==> src/rtl/sev_seg_pkg.sv <==
// Shared types and default timing for the seven-segment display scheduler.
package sev_seg_pkg;

  typedef enum logic {S_BLANK, S_ON} sched_state_t;

  typedef logic [3:0] digit_t;

  // 6 MHz clock: 30000 cycles = 200 Hz per digit slot, 600 cycles = 100 us dead time
  localparam int unsigned DEF_NUM_DIGITS  = 2;
  localparam int unsigned DEF_REFRESH_DIV = 30000;
  localparam int unsigned DEF_DEADTIME    = 600;

endpackage

==> src/rtl/sev_seg_phase_timer.sv <==
// Down-counter that times one scheduler phase; done is high on the last cycle
// of the phase, when the counter reloads with the length of the next phase.
module sev_seg_phase_timer #(
  parameter int unsigned W = 16
) (
  input  logic         clk,
  input  logic         reset,
  input  logic [W-1:0] len,
  output logic         done
);

  logic [W-1:0] cnt;

  assign done = (cnt == W'(1));

  // A zero count only occurs straight after reset; it starts the first phase.
  always_ff @(posedge clk or negedge reset) begin
    if (!reset) begin
      cnt <= '0;
    end else if (cnt == '0 || done) begin
      cnt <= len;
    end else begin
      cnt <= cnt - 1'b1;
    end
  end

endmodule

==> src/rtl/sev_seg_scheduler.sv <==
// Time-multiplexes stored keypad digits onto shared seven-segment pins with
// an all-off dead time at each digit switch. Option: SEG_BLANK_UNLOADED_EN.
module sev_seg_scheduler
  import sev_seg_pkg::*;
#(
  parameter int unsigned NUM_DIGITS  = DEF_NUM_DIGITS,
  parameter int unsigned REFRESH_DIV = DEF_REFRESH_DIV,
  parameter int unsigned DEADTIME    = DEF_DEADTIME
) (
  input  logic                          clk,
  input  logic                          reset,
  input  logic                          key_valid,
  input  logic [3:0]                    key_code,
  output logic                          key_ready,
  output logic [NUM_DIGITS-1:0]         seg_en,
  output logic [3:0]                    sw,
  output logic [$clog2(NUM_DIGITS)-1:0] slot
);

  localparam int unsigned SW_W   = $clog2(NUM_DIGITS);
  localparam int unsigned TW     = $clog2(REFRESH_DIV + 1);
  localparam int unsigned ON_LEN = REFRESH_DIV - DEADTIME;

  if (DEADTIME < 1 || REFRESH_DIV <= DEADTIME || NUM_DIGITS < 2) begin : g_bad_params
    $error("sev_seg_scheduler: need DEADTIME>=1, REFRESH_DIV>DEADTIME, NUM_DIGITS>=2");
  end

  sched_state_t          state;
  sched_state_t          state_nxt;
  logic                  phase_done;
  logic [TW-1:0]         phase_len;
  logic                  transfer;
  logic [NUM_DIGITS-1:0] on_mask;
  digit_t                digit [NUM_DIGITS];

  // Reload length is for the phase being entered; the post-reset start is a blank phase.
  assign phase_len = (state == S_BLANK && phase_done) ? TW'(ON_LEN) : TW'(DEADTIME);

  sev_seg_phase_timer #(
    .W (TW)
  ) u_phase_timer (
    .clk   (clk),
    .reset (reset),
    .len   (phase_len),
    .done  (phase_done)
  );

  always_comb begin
    state_nxt = state;
    case (state)
      S_BLANK: if (phase_done) state_nxt = S_ON;
      S_ON:    if (phase_done) state_nxt = S_BLANK;
      default: state_nxt = S_BLANK;
    endcase
  end

  always_ff @(posedge clk or negedge reset) begin
    if (!reset) begin
      state <= S_BLANK;
    end else begin
      state <= state_nxt;
    end
  end

  assign key_ready = (state == S_BLANK);
  assign transfer  = key_valid && key_ready;

  always_ff @(posedge clk or negedge reset) begin
    if (!reset) begin
      for (int unsigned i = 0; i < NUM_DIGITS; i++) begin
        digit[i] <= '0;
      end
    end else if (transfer) begin
      digit[0] <= key_code;
      for (int unsigned i = 1; i < NUM_DIGITS; i++) begin
        digit[i] <= digit[i-1];
      end
    end
  end

`ifdef SEG_BLANK_UNLOADED_EN
  logic [NUM_DIGITS-1:0] loaded;
  logic [NUM_DIGITS-1:0] loaded_nxt;

  assign loaded_nxt = transfer ? {loaded[NUM_DIGITS-2:0], 1'b1} : loaded;

  always_ff @(posedge clk or negedge reset) begin
    if (!reset) begin
      loaded <= '0;
    end else begin
      loaded <= loaded_nxt;
    end
  end

  // Uses the post-transfer flags so a load on the final blank cycle lights at once.
  always_comb begin
    on_mask       = '0;
    on_mask[slot] = loaded_nxt[slot];
  end
`else
  always_comb begin
    on_mask       = '0;
    on_mask[slot] = 1'b1;
  end
`endif

  always_ff @(posedge clk or negedge reset) begin
    if (!reset) begin
      slot   <= '0;
      seg_en <= '0;
    end else if (phase_done) begin
      if (state == S_BLANK) begin
        seg_en <= on_mask;
      end else begin
        seg_en <= '0;
        slot   <= (slot == SW_W'(NUM_DIGITS - 1)) ? '0 : slot + 1'b1;
      end
    end
  end

  assign sw = digit[slot];

endmodule

==> config.mk <==
export PLATFORM = asap7
export DESIGN_NAME = sev_seg_scheduler
export DESIGN_NICKNAME = d
export VERILOG_FILES = /design/src/rtl/sev_seg_pkg.sv /design/src/rtl/sev_seg_phase_timer.sv /design/src/rtl/sev_seg_scheduler.sv
export SDC_FILE = /design/constraint.sdc
export NUM_CORES = 1
export LEC_CHECK = 0
export BUFFER_PORTS_ARGS = -buffer_cell BUFx4_ASAP7_75t_R
export CAP_MARGIN = 20
export CORE_MARGIN = 2
export CORE_UTILIZATION = 58
export CORNER = BC
export CTS_CLUSTER_DIAMETER = 10
export CTS_CLUSTER_SIZE = 8
export DETAILED_ROUTE_END_ITERATION = 6
export PLACE_DENSITY = 0.89
export SLEW_MARGIN = 10
export SYNTH_ARGS = -nofsm -noshare
export SYNTH_HDL_FRONTEND = slang
export SYNTH_SLANG_ARGS = --single-unit
==> constraint.sdc <==
# times in ps, capacitances in fF
create_clock -name clk -period 220 [get_ports clk]
set_input_delay 22 -clock clk [delete_from_list [all_inputs] [get_ports clk]]
set_output_delay 22 -clock clk [all_outputs]
set_load 2 [all_outputs]
; Yosys cells after proc, flatten, opt, wreduce, memory -nomap -nowiden
; Cells that the tools add are included.
[classes]
n_addsub = 2
magnitude_cmp = 3
eq_ne = 1
muxes = 12
n_bitwise = 2
reduce_logical = 6
[ops]
columns = op, n
row1 = 15-bit two-way mux, 2
row2 = "15-bit by 1-bit == test with 1-bit output, second input constant", 1
row3 = 15-bit logical NOT, 1
row4 = "15-bit by 1-bit subtractor with 15-bit output, second input constant", 1
row5 = 4-bit two-way mux, 3
row6 = 1-bit two-way mux, 4
row7 = 1-bit logical AND, 3
row8 = "2-bit greater-or-equal comparator, second input constant", 1
row9 = "1-bit by 2-bit less-than comparator with 1-bit output, second input constant", 1
row10 = 2-bit two-way mux, 1
row11 = 1-bit NOT with 2-bit output, 1
row12 = 1-bit case mux with 2 select lines, 1
row13 = 2-bit AND reduction, 1
row14 = "1-bit adder, second input constant", 1
row15 = 1-bit demux with 1-bit select, 1
row16 = "1-bit greater-or-equal comparator, second input constant", 1
row17 = 1-bit logical OR, 1
row18 = 1-bit NOT, 1
[totals]
register_bits = 27
elab_cells = 32

; Longest topological paths before layout
; Gate-level depths: netlist (run 1).
[logic_depth]
ltp_word = 5
mapped_depth = 5
depth_no_buf = 4

; Cells and area by module
; Synthesis (run 1) repeated with hierarchy kept, for this count alone.
[unflattened]
cells_unflattened = 145
area_unflattened_um2 = 22.293
[modules_own_cells]
columns = mod, instances, cells_per_inst, area_each_um2
row1 = sev_seg_phase_timer, 1, 91, 13.559
row2 = sev_seg_scheduler, 1, 54, 8.733

; Worst setup path before layout (run 1)
; OpenSTA, ideal clock, no wires.
[synth_timing]
path_kind = register to register
startpoint = register u_phase_timer.cnt[0]
endpoint = register u_phase_timer.cnt[11]
setup_ps = 14.5
arrival_time_ps = 163.3
path_slack_ps = 42.1
path_stages_with_launch = 6
path_buffers = 1
period_less_slack_ps = 177.9
path_cell_list = DFFASRHQNx1 -> AND4x1 -> BUFx3 -> AND5x1 -> XNOR2x2 -> AND2x4
[synth_between]
elab_chain_len = 3
elab_cells_between_ends = 5
[synth_rtl]
columns = item, line
row1 = "start, declared", sev_seg_phase_timer.sv:12  ; logic [W-1:0] cnt;
row2 = "start signal, assigned", sev_seg_phase_timer.sv:21  ; cnt <= len;
row3 = "start signal, assigned", sev_seg_phase_timer.sv:23  ; cnt <= cnt - 1'b1;
row4 = branches (longest 2 deep; another with 15-bit by 1-bit subtractor with 15-bit output), --
row5 = 15-bit two-way mux *, sev_seg_phase_timer.sv:20  ; end else if (cnt == '0 || done) begin
; Mark *: on every way between the ends.
; A chain may end at the register's enable or synchronous reset.

; Worst setup path after layout (run 1)
[layout_timing]
startpoint = register slot
endpoint = output sw[3]
[layout_between]
elab_chain_len = 4
[layout_rtl]
columns = item, line
row1 = "start, declared", sev_seg_scheduler.sv:17  ; output logic [$clog2(NUM_DIGITS)-1:0] slot
row2 = "start signal, assigned", sev_seg_scheduler.sv:116  ; slot <= (slot == SW_W'(NUM_DIGITS - 1)) ? '0 : slot + 1'b1;
row3 = 1-bit NOT with 2-bit output (implied by the code), sev_seg_scheduler.sv:121  ; assign sw = digit[slot];
row4 = 4-bit two-way mux (implied by the code) (3 in a row), sev_seg_scheduler.sv:121
row5 = "end, declared", sev_seg_scheduler.sv:16  ; output logic [3:0] sw,
; No other way between the ends. The select of a mux whose other input is x is not followed.

==> results of run 1 <==
## final cells by class
type	count	area, um^2
Sequential cell	27	10.2
Multi-Input combinational cell	83	9.39
Fill cell	161	8.25
Timing Repair Buffer	23	2.11
Tap cell	42	1.22
Tie cell	27	1.18
Clock buffer	4	0.452
Inverter	5	0.219
## where the power goes
| part | switching, mW | total [mW] | internal (mW) |
|---|---|---|---|
| clock | 0.0549 | 0.105 | 0.0497 |
| sequential | 0.00573 | 0.137 | 0.131 |
| combinational | 0.0187 | 0.0365 | 0.0178 |
| total | 0.0793 | 0.278 | 0.199 |
## routing by layer
metal	wire (um)	up-vias	global-route usage (%)	share of wire [%]
M6	0	0	0	0
M7	0	-	0	0
M2	122	706	9.51	37
M4	23	16	1.43	6.9
M1	-	482	-	-
M3	177	55	8.51	53
M5	9	0	1.04	2.7
## flip-flops by register name, summed over array words and instances, names as in the netlist
| register | count |
|---|---|
| digit | 8 |
| slot | 1 |
| u_phase_timer.cnt | 15 |
| seg_en | 2 |
| state | 1 |
## per-stage QoR
step | worst slack [ps] | area [um^2] | power [mW] | hold slack (ps)
floorplan | 42.1 | 21.5 | 0.161 | 5.10
global placement | 40.3 | 23.9 | 0.174 | 31.4
detailed placement | 36.0 | 23.9 | 0.175 | 31.4
CTS | 30.6 | 24.5 | 0.278 | 0.827
global route | 24.5 | 24.8 | 0.287 | 6.35
finish | 31.1 | 24.8 | 0.278 | 6.19
## layout by cell type (no fill, tap or decap), drive strengths merged, types with 7 or more instances in the layout
master      n
OA21        7
AND3       13
AOI21      11
NAND2       8
AND4        7
TIEHI      27
AND2       11
DFFASRHQN  27
XNOR2      10
BUF        27
## logic make-up after synthesis
kind of cell | synth area share [%]
simple gates | 23.1
flops | 50.3
compound gates | 13.5
xor+xnor | 9.53
buf+inv | 3.30
other cells | 0.215
## final timing paths
check,slack (ps),cells past startpoint,end
hold reg to reg,42,1,digit[1]
setup / recovery,31,3,sw[3]
setup reg to reg,32,4,u_phase_timer.cnt[11]
max in group asynchronous,173,4,seg_en[1]
hold / removal,6,3,seg_en[0]
min in group clk,10,3,digit[3]
## worst min-delay path, stage by stage
cell               delay, ps
BUFx2_ASAP7_75t_R         10
BUFx2_ASAP7_75t_R         11
BUFx4_ASAP7_75t_R         27
==> implementation parameters, run 1 <==
Parameter                              Value

Global route
  First-pass GRT wire length    between 500 and 600 um
  All-Layer GR Usage    4.22%
  Maximum number of pins on one net before global-route repair    23
  Via count of the first global-routing pass    between 1000 and 1500
  Total congestion overflow after global routing    0

STA
  Worst slew margin relative to its limit    73.8%
  Number of max-slew violations in the final report    0
  Unrepaired setup endpoints after global routing    false
  Fmax    roughly 5300 MHz
  Post-layout minimum cycle time    between 150 and 200 ps
  Measured slew at the worst slew-check pin    83.7 ps
  Period Utilization, post-route    85.9%
  Final worst clock skew    3.43 ps
  Final setup fails    0
  Setup TNS    0 ps
  Number of hold violations in the final report    0

Critical path
  Worst setup SP type    flip-flop
  Launching instance or port of the critical path    slot
  Critical path, cell by cell    INVx1 -> AOI21x1 -> BUFx4
  Endpoint class of the critical path    output pin
  Critical path start-end classification    reg -> out
  Required time worst endpoint    between 150 and 200 ps
  Critical Path Fanout Max    7
  Data arrival time of the critical path    ~170 ps
  Total buffers and inverters traversed by the critical path    2
  Critical Path Slowest Stage Cell    DFFASRHQNx1_ASAP7_75t_R
  Family with the most delay on the worst path    flip-flops
  Critical path's largest stage delay    about 64 ps
  Worst R2R Start    u_phase_timer.cnt[1]

Clock tree
  Number of H-tree levels    1
  CTS tree    done
  Worst-path clk slew    32 ps
  Postcts setup bufs    0
  Count of cells resized by post-cts repair    0
  Number of sinks handled by clock tree synthesis    27
  Worst skew pair latency    approximately 38 ps
  CTS Root Cell    BUFx2_ASAP7_75t_R
  CTS Hold Buffers Added    3
  CTS Buf Count    3
  Buffer levels on the longest clock path    2

Finish
  Final standard cell utilization of the core    75.0%
  Post-route insts no fill    approximately 210
  Layout overhead on the synthesized area    22.0%
  Post-layout nets    177
  Layout cell share with drive strength beyond 1    between 30% and 40%
  # diodes    0

Synth
  Synth Flop Type    DFFASRHQNx1_ASAP7_75t_R
  Distinct cells, synth    26
  Synthesized instance count    121
  Commonest cells in the netlist    DFFASRHQNx1_ASAP7_75t_R, AND3x1_ASAP7_75t_R, AOI21x1_ASAP7_75t_R, AND2x2_ASAP7_75t_R, XNOR2x2_ASAP7_75t_R
  Top cell type's share of synthesized area    50.3%
  Most area-hungry cell type in the Yosys netlist    DFFASRHQNx1_ASAP7_75t_R
  Register area share after synthesis    50.3%
  Most frequent cell after synthesis    DFFASRHQNx1_ASAP7_75t_R
  Top area cells in the synthesized netlist    DFFASRHQNx1_ASAP7_75t_R, XNOR2x2_ASAP7_75t_R, AOI21x1_ASAP7_75t_R
  Fraction of registers with async set/reset    100%
  Synthesis warning total    1
  Post-synthesis instance area    approximately 20 um^2
  Number of storage elements in the synthesis netlist    27
  Post-Syn Area per Cell    ~0.17 um^2

Placed design
  Dpl hpwl    ~250 um
  Count of placed standard cells including taps    200
  Final weighted congestion in routability-driven placement    0.504
  # port buffers    14

Drt
  Avg WL per Cell    ~1.6 um
  Overall routed net length    about 330 um
  Antenna Violating Nets Remaining    0
  Post-route DRC violation count    0
  Routed via count    around 1300
  Initial detailed-routing violation count    16
  Detailed-routing iteration count for the pre-antenna-repair pass    3
  Via-to-Cell Ratio    around 6

Hold path
  Hold/Removal Path Class    in -> async

Floorplanning
  Area inside the core boundary    between 30 and 40 um^2
  Number of primary I/O pins    15
  Initial core utilization    between 60% and 70%
  Horizontal extent of the die    ~9.9 um
  Area of the die    approximately 100 um^2
  Number of cell rows    21
  Floorplan die height    a little under 10 um

Power and ir drop
  Highest ir drop seen on vdd    6940 uV
  Leakage power figure    13.0 nW
  Power density normalized to cell area    ~11000 nW/um^2

Flow run
  Max-capacitance violation count    0

Status
  Result of the run    completed
Power figures use the tool's default switching activity.
==> run 2, diff against run 1 <==
--- a/config.mk
+++ b/config.mk
@@ -5,7 +5,7 @@
 export SDC_FILE = /design/constraint.sdc
 export NUM_CORES = 1
 export LEC_CHECK = 0
-export BUFFER_PORTS_ARGS = -buffer_cell BUFx4_ASAP7_75t_R
+export BUFFER_PORTS_ARGS = -buffer_cell BUFx2_ASAP7_75t_R
 export CAP_MARGIN = 20
 export CORE_MARGIN = 2
 export CORE_UTILIZATION = 58
@@ -13,7 +13,7 @@
 export CTS_CLUSTER_DIAMETER = 10
 export CTS_CLUSTER_SIZE = 8
 export DETAILED_ROUTE_END_ITERATION = 6
-export PLACE_DENSITY = 0.89
+export PLACE_DENSITY_LB_ADDON = 0.3
 export SLEW_MARGIN = 10
 export SYNTH_ARGS = -nofsm -noshare
 export SYNTH_HDL_FRONTEND = slang
==> run 2 against run 1 <==
Clock skew up 1.0 ps. Largest cell class unchanged. Core utilization down 2.2 points. Global-route usage down 0.21 points. Maximum frequency up 1.2%. Non-clock buffer count down 2. Design area down 2.9%. Critical path type is now reg -> reg. Power down 12%.
==> implementation parameters, run 2 (synthesis results as in run 1) <==
Parameter                              Value

Clock tree
  Buffer levels on the longest clock path    2
  Postcts setup bufs    0
  Number of sinks handled by clock tree synthesis    27
  Worst-path clk slew    ~32 ps
  Count of cells resized by post-cts repair    0
  Number of H-tree levels    1
  CTS Hold Buffers Added    5
  CTS tree    done
  CTS Buf Count    3
  Worst skew pair latency    37 ps
  CTS Root Cell    BUFx2_ASAP7_75t_R

Global route
  Total congestion overflow after global routing    0
  Maximum number of pins on one net before global-route repair    28
  All-Layer GR Usage    4.01%
  First-pass GRT wire length    around 540 um
  Via count of the first global-routing pass    ~1200

Critical path
  Critical Path Fanout Max    10
  Worst setup SP type    flip-flop
  Family with the most delay on the worst path    simple AND/OR/NAND/NOR gates
  Critical path, cell by cell    AND4x1 -> AND5x1 -> XNOR2x2 -> AND2x4
  Endpoint class of the critical path    flip-flop
  Total buffers and inverters traversed by the critical path    0
  Required time worst endpoint    ~250 ps
  Critical Path Slowest Stage Cell    DFFASRHQNx1_ASAP7_75t_R
  Critical path start-end classification    reg -> reg
  Data arrival time of the critical path    between 200 and 250 ps
  Critical path's largest stage delay    roughly 58 ps

STA
  Worst slew margin relative to its limit    72.3%
  Worst setup margin    roughly 33 ps
  Final worst clock skew    between 4 and 5 ps
  Measured slew at the worst slew-check pin    just under 90 ps
  Period Utilization, post-route    between 80% and 90%
  Number of hold violations in the final report    0
  Setup TNS    0 ps
  Unrepaired setup endpoints after global routing    false
  Post-layout minimum cycle time    approximately 190 ps
  Number of max-slew violations in the final report    0
  Fmax    5360 MHz
  Final setup fails    0

Flow run
  Max-capacitance violation count    0

Placed design
  Post-Place Setup Slack    ~36 ps
  Final weighted congestion in routability-driven placement    0.509
  Count of placed standard cells including taps    200
  Dpl hpwl    245 um
  # port buffers    14

Power and ir drop
  Highest ir drop seen on vdd    around 5700 uV
  Pint    0.170 mW
  Flop pwr share    55.9%
  Switching pwr    roughly 0.076 mW
  Share of power burned in the clock network    a little under a third
  Leakage power figure    12.2 nW
  Power density normalized to cell area    between 10000 and 15000 nW/um^2
  Combinational fraction of design power    between 10% and 20%
  Switching share of power    between 30% and 40%
  Overall power after layout    about 0.25 mW

Floorplanning
  Area inside the core boundary    33.1 um^2
  Area of the die    between 90 and 100 um^2
  Horizontal extent of the die    slightly below 10 um
  Number of cell rows    21
  Initial core utilization    about three fifths
  Floorplan die height    9.92 um
  Number of primary I/O pins    15

Drt
  Antenna Violating Nets Remaining    0
  Via-to-Cell Ratio    ~6.0
  Overall routed net length    around 320 um
  DRT M2 WL    112 um
  Routed M4 length    around 25 um
  Routed via count    about 1200
  Post-route DRC violation count    0
  Detailed-routing iteration count for the pre-antenna-repair pass    3
  Initial detailed-routing violation count    25
  M3 routed wirelength    roughly 170 um
  Avg WL per Cell    1.51 um

Finish
  Post-layout nets    175
  Leading cell types in the layout, fill and taps excluded    DFFASRHQNx1_ASAP7_75t_R, TIEHIx1_ASAP7_75t_R, BUFx2_ASAP7_75t_R, AND3x1_ASAP7_75t_R, AOI21x1_ASAP7_75t_R
  Post-route insts no fill    approximately 210
  # diodes    0
  Number of flip-flops in the largest register    15
  Layout cell share with drive strength beyond 1    a little under two fifths
  Biggest regs    u_phase_timer.cnt x15, digit x8, seg_en x2
  Top reg by flops    u_phase_timer.cnt
  Layout overhead on the synthesized area    18.5%

Status
  Result of the run    completed

Hold path
  Hold/Removal Path Class    in -> async
-- run 2: changes by cell type in the layout (fill, tap and decap cells not counted), sizes merged --
cell and change:
BUF -2
-- run 2: final cells by class --
class | count | area, um^2
clock buffer | 4 | 0.292
fill | 168 | 8.97
inverter | 5 | 0.219
multi-input combinational | 83 | 9.39
sequential | 27 | 10.2
tap | 42 | 1.22
tie | 27 | 1.18
timing repair buffer | 21 | 1.56
-- run 2: worst register-to-register path: cells and delay by family (launching register included) --
family                    cells  stage delay [ps]
and+or+nand+nor               3               97
xor gates and xnor gates      1               23
DFF                           1               58
-- run 2: worst paths after layout --
path	from	cells after the start	end	slack, ps
setup / recovery	u_phase_timer.cnt[1]	4	u_phase_timer.cnt[11]	33
hold / removal	reset	2	slot	4
setup reg to reg	u_phase_timer.cnt[1]	4	u_phase_timer.cnt[11]	33
hold reg to reg	digit[2]	1	digit[2]	42
max in group asynchronous	reset	2	u_phase_timer.cnt[7]	193
min in group clk	key_code[1]	3	digit[5]	9
-- run 2: power groups by stage --
stage	sequential (mW)	combinational [mW]	clock (mW)
6_report	0.137	0.0323	0.0762
5_1_grt	0.138	0.0342	0.0825
4_1_cts	0.137	0.0323	0.0780
3_5_place_dp	0.141	0.0303	0
3_3_place_gp	0.141	0.0299	0
2_1_floorplan	0.141	0.0206	0
-- run 2: stage by stage --
stage	hold slack, ps	util, %	area [um^2]
global route	1.78	72.9	24.1
detailed placement	37.6	70.9	23.4
CTS	5.21	72.9	24.1
floorplan	5.10	-	21.5
finish	3.80	72.9	24.1
global placement	37.4	70.9	23.4
-- run 2: layer usage --
metal | vias up | track usage, % | share of wire, %
M1 | 479 | - | -
M2 | 695 | 8.60 | 35
M3 | 61 | 8.69 | 55
M4 | 11 | 1.27 | 7.9
M5 | 0 | 0.792 | 1.6
M6 | 0 | 0 | 0
M7 | - | 0 | 0
==> run 3, diff against run 2 <==
--- a/config.mk
+++ b/config.mk
@@ -5,10 +5,11 @@
 export SDC_FILE = /design/constraint.sdc
 export NUM_CORES = 1
 export LEC_CHECK = 0
+export ABC_AREA = 1
 export BUFFER_PORTS_ARGS = -buffer_cell BUFx2_ASAP7_75t_R
 export CAP_MARGIN = 20
 export CORE_MARGIN = 2
-export CORE_UTILIZATION = 58
+export CORE_UTILIZATION = 59
 export CORNER = BC
 export CTS_CLUSTER_DIAMETER = 10
 export CTS_CLUSTER_SIZE = 8
==> constraint.sdc (replaced) <==
# times in ps, capacitances in fF
create_clock -name clk -period 190 [get_ports clk]
set_input_delay 19 -clock clk [delete_from_list [all_inputs] [get_ports clk]]
set_output_delay 19 -clock clk [all_outputs]
set_load 2 [all_outputs]
==> run 3 against run 2 <==
Non-clock buffer count increased by 7. Clock-buffer cell count unchanged. Clock skew shrank 0.59 ps. Synthesized cell count grew 17%. Register-to-register slack worse by 25 ps. Critical endpoint is now slot. Largest cell class unchanged. Highest routed layer unchanged.
==> implementation parameters, run 3 <==
Parameter                              Value

Global route
  All-Layer GR Usage    between 4 and 5%
  Total congestion overflow after global routing    0
  Via count of the first global-routing pass    ~1400
  Maximum number of pins on one net before global-route repair    28
  First-pass GRT wire length    around 610 um

Synth
  Top area cells in the synthesized netlist    DFFASRHQNx1_ASAP7_75t_R, NAND2x1_ASAP7_75t_R, NOR2x1_ASAP7_75t_R
  Post-synthesis instance area    21.4 um^2
  Most area-hungry cell type in the Yosys netlist    DFFASRHQNx1_ASAP7_75t_R
  Fraction of registers with async set/reset    100%
  Most frequent cell after synthesis    DFFASRHQNx1_ASAP7_75t_R
  Number of storage elements in the synthesis netlist    27
  Synthesized instance count    around 140
  Synth Flop Type    DFFASRHQNx1_ASAP7_75t_R
  Synthesis warning total    1
  Top cell type's share of synthesized area    47.8%
  Commonest cells in the netlist    DFFASRHQNx1_ASAP7_75t_R, NAND2x1_ASAP7_75t_R, INVx1_ASAP7_75t_R, NOR2x1_ASAP7_75t_R, AOI21x1_ASAP7_75t_R
  Distinct cells, synth    22
  Post-Syn Area per Cell    roughly 0.15 um^2
  Register area share after synthesis    between 40% and 50%

Power and ir drop
  Switching pwr    about 0.091 mW
  Switching share of power    31.8%
  Power density normalized to cell area    between 10000 and 15000 nW/um^2
  Combinational fraction of design power    a little over an eighth
  Pint    0.194 mW
  Flop pwr share    a little under three fifths
  Highest ir drop seen on vdd    roughly 3100 uV
  Share of power burned in the clock network    a little under a third
  Leakage power figure    approximately 13 nW

Floorplanning
  Floorplan die height    ~10 um
  Horizontal extent of the die    approximately 10 um
  Area inside the core boundary    33.7 um^2
  Number of cell rows    21
  Initial core utilization    a little under two thirds
  Area of the die    between 100 and 150 um^2
  Number of primary I/O pins    15

Drt
  Routed via count    1330
  Overall routed net length    approximately 340 um
  Detailed-routing iteration count for the pre-antenna-repair pass    3
  Antenna Violating Nets Remaining    0
  Initial detailed-routing violation count    42
  Via-to-Cell Ratio    about 5.6
  Avg WL per Cell    1.42 um
  Post-route DRC violation count    0

Critical path
  Critical Path Fanout Max    5
  Endpoint class of the critical path    flip-flop
  Worst setup SP type    flip-flop
  Required time worst endpoint    214 ps
  Critical path start-end classification    reg -> reg
  Data arrival time of the critical path    206 ps

STA
  Setup TNS    0 ps
  Unrepaired setup endpoints after global routing    false
  Worst setup margin    7.99 ps
  Final setup fails    0
  Period Utilization, post-route    a little over nine tenths
  Post-layout minimum cycle time    182 ps
  Fmax    5490 MHz
  Number of hold violations in the final report    0
  Measured slew at the worst slew-check pin    85.9 ps
  Number of max-slew violations in the final report    0
  Final worst clock skew    slightly below 4 ps
  Worst slew margin relative to its limit    approximately 73%
  Final-layout worst hold slack    1.37 ps

Status
  Result of the run    completed

Finish
  Top reg by flops    u_phase_timer.cnt
  Layout cell share with drive strength beyond 1    between 30% and 40%
  # diodes    0
  Biggest regs    u_phase_timer.cnt x15, digit x8, seg_en x2
  Number of flip-flops in the largest register    15
  Post-layout nets    approximately 200
  Leading cell types in the layout, fill and taps excluded    DFFASRHQNx1_ASAP7_75t_R, TIEHIx1_ASAP7_75t_R, BUFx2_ASAP7_75t_R, NAND2x1_ASAP7_75t_R, INVx1_ASAP7_75t_R
  Layout overhead on the synthesized area    21.3%

Clock tree
  CTS tree    done
  Postcts setup bufs    0
  CTS Root Cell    BUFx2_ASAP7_75t_R
  Number of sinks handled by clock tree synthesis    27
  Number of H-tree levels    1
  Buffer levels on the longest clock path    2
  Worst-path clk slew    ~33 ps
  Worst skew pair latency    37 ps
  CTS Buf Count    3

Placed design
  Post-Place Setup Slack    between 10 and 15 ps
  # port buffers    14
  Dpl hpwl    between 200 and 300 um
  Final weighted congestion in routability-driven placement    0.528

Hold path
  Hold/Removal Path Class    in -> async

Flow run
  Max-capacitance violation count    0
==> run 3: cell type report <==
cell class	count	area (um^2)
sequential	27	10.2
multi-input combinational	93	10.1
fill	157	7.73
timing repair buffer	28	2.17
tap	42	1.22
tie	27	1.18
inverter	17	0.758
clock buffer	4	0.292
==> run 3: cells by family after synthesis <==
| logic type | synth area share (%) |
|---|---|
| simple gates | 27.5 |
| xor+xnor | 5.99 |
| flops | 47.8 |
| compound gates | 13.6 |
| buf+inv | 4.84 |
| other cells | 0.204 |
==> run 3: critical path: stages (launching register included) <==
cell and delay (ps):
DFFASRHQNx1_ASAP7_75t_R 55, NAND2x2_ASAP7_75t_R 22, NOR2x1_ASAP7_75t_R 14, NAND2x1_ASAP7_75t_R 12
NOR2x1_ASAP7_75t_R 24, NAND2x1_ASAP7_75t_R 15, XOR2x2_ASAP7_75t_R 26
==> run 3: metrics by stage <==
step	util [%]	power [mW]	cell area, um^2	instances
after CTS	77.0	0.286	25.9	238
after global placement	75.1	0.195	25.3	229
after global routing	77.1	0.292	26.0	238
after floorplan	-	0.183	22.5	167
final	77.1	0.285	26.0	238
after detailed placement	75.1	0.196	25.3	229
==> run 3: worst paths after layout <==
check                                        end  depth (start not counted)                   from  slack, ps
min in group clk                        digit[7]                          3            key_code[3]          3
min reg2reg                u_phase_timer.cnt[14]                          1  u_phase_timer.cnt[14]         38
max                                         slot                          6   u_phase_timer.cnt[3]          8
max in group asynchronous  u_phase_timer.cnt[14]                          2                  reset        168
max reg2reg                                 slot                          6   u_phase_timer.cnt[3]          8
min                         u_phase_timer.cnt[0]                          2                  reset          1
==> run 3: metal layers <==
metal | routed length (um) | up-vias | part of all wire, % | GRT usage [%]
M6 | 0 | 0 | 0 | 0
M7 | 0 | - | 0 | 0
M5 | 7 | 0 | 2.1 | 1.12
M4 | 31 | 9 | 9.2 | 1.78
M3 | 175 | 61 | 52 | 9.77
M2 | 122 | 738 | 36 | 9.32
M1 | - | 522 | - | -
==> run 3: timing repair <==
action	4_1_cts	5_1_grt
hold buffers	5	0
setup endpoints to repair	0	4
resized for setup	0	1
endpoints found under the hold margin	31	0
==> run 3: power groups by stage <==
| stage | logic, mW | registers, mW | clock network, mW |
|---|---|---|---|
| 5_1_grt | 0.0399 | 0.157 | 0.0953 |
| 3_3_place_gp | 0.0348 | 0.161 | 0 |
| 2_1_floorplan | 0.0235 | 0.160 | 0 |
| 3_5_place_dp | 0.0352 | 0.161 | 0 |
| 4_1_cts | 0.0375 | 0.157 | 0.0919 |
| 6_report | 0.0376 | 0.157 | 0.0904 |
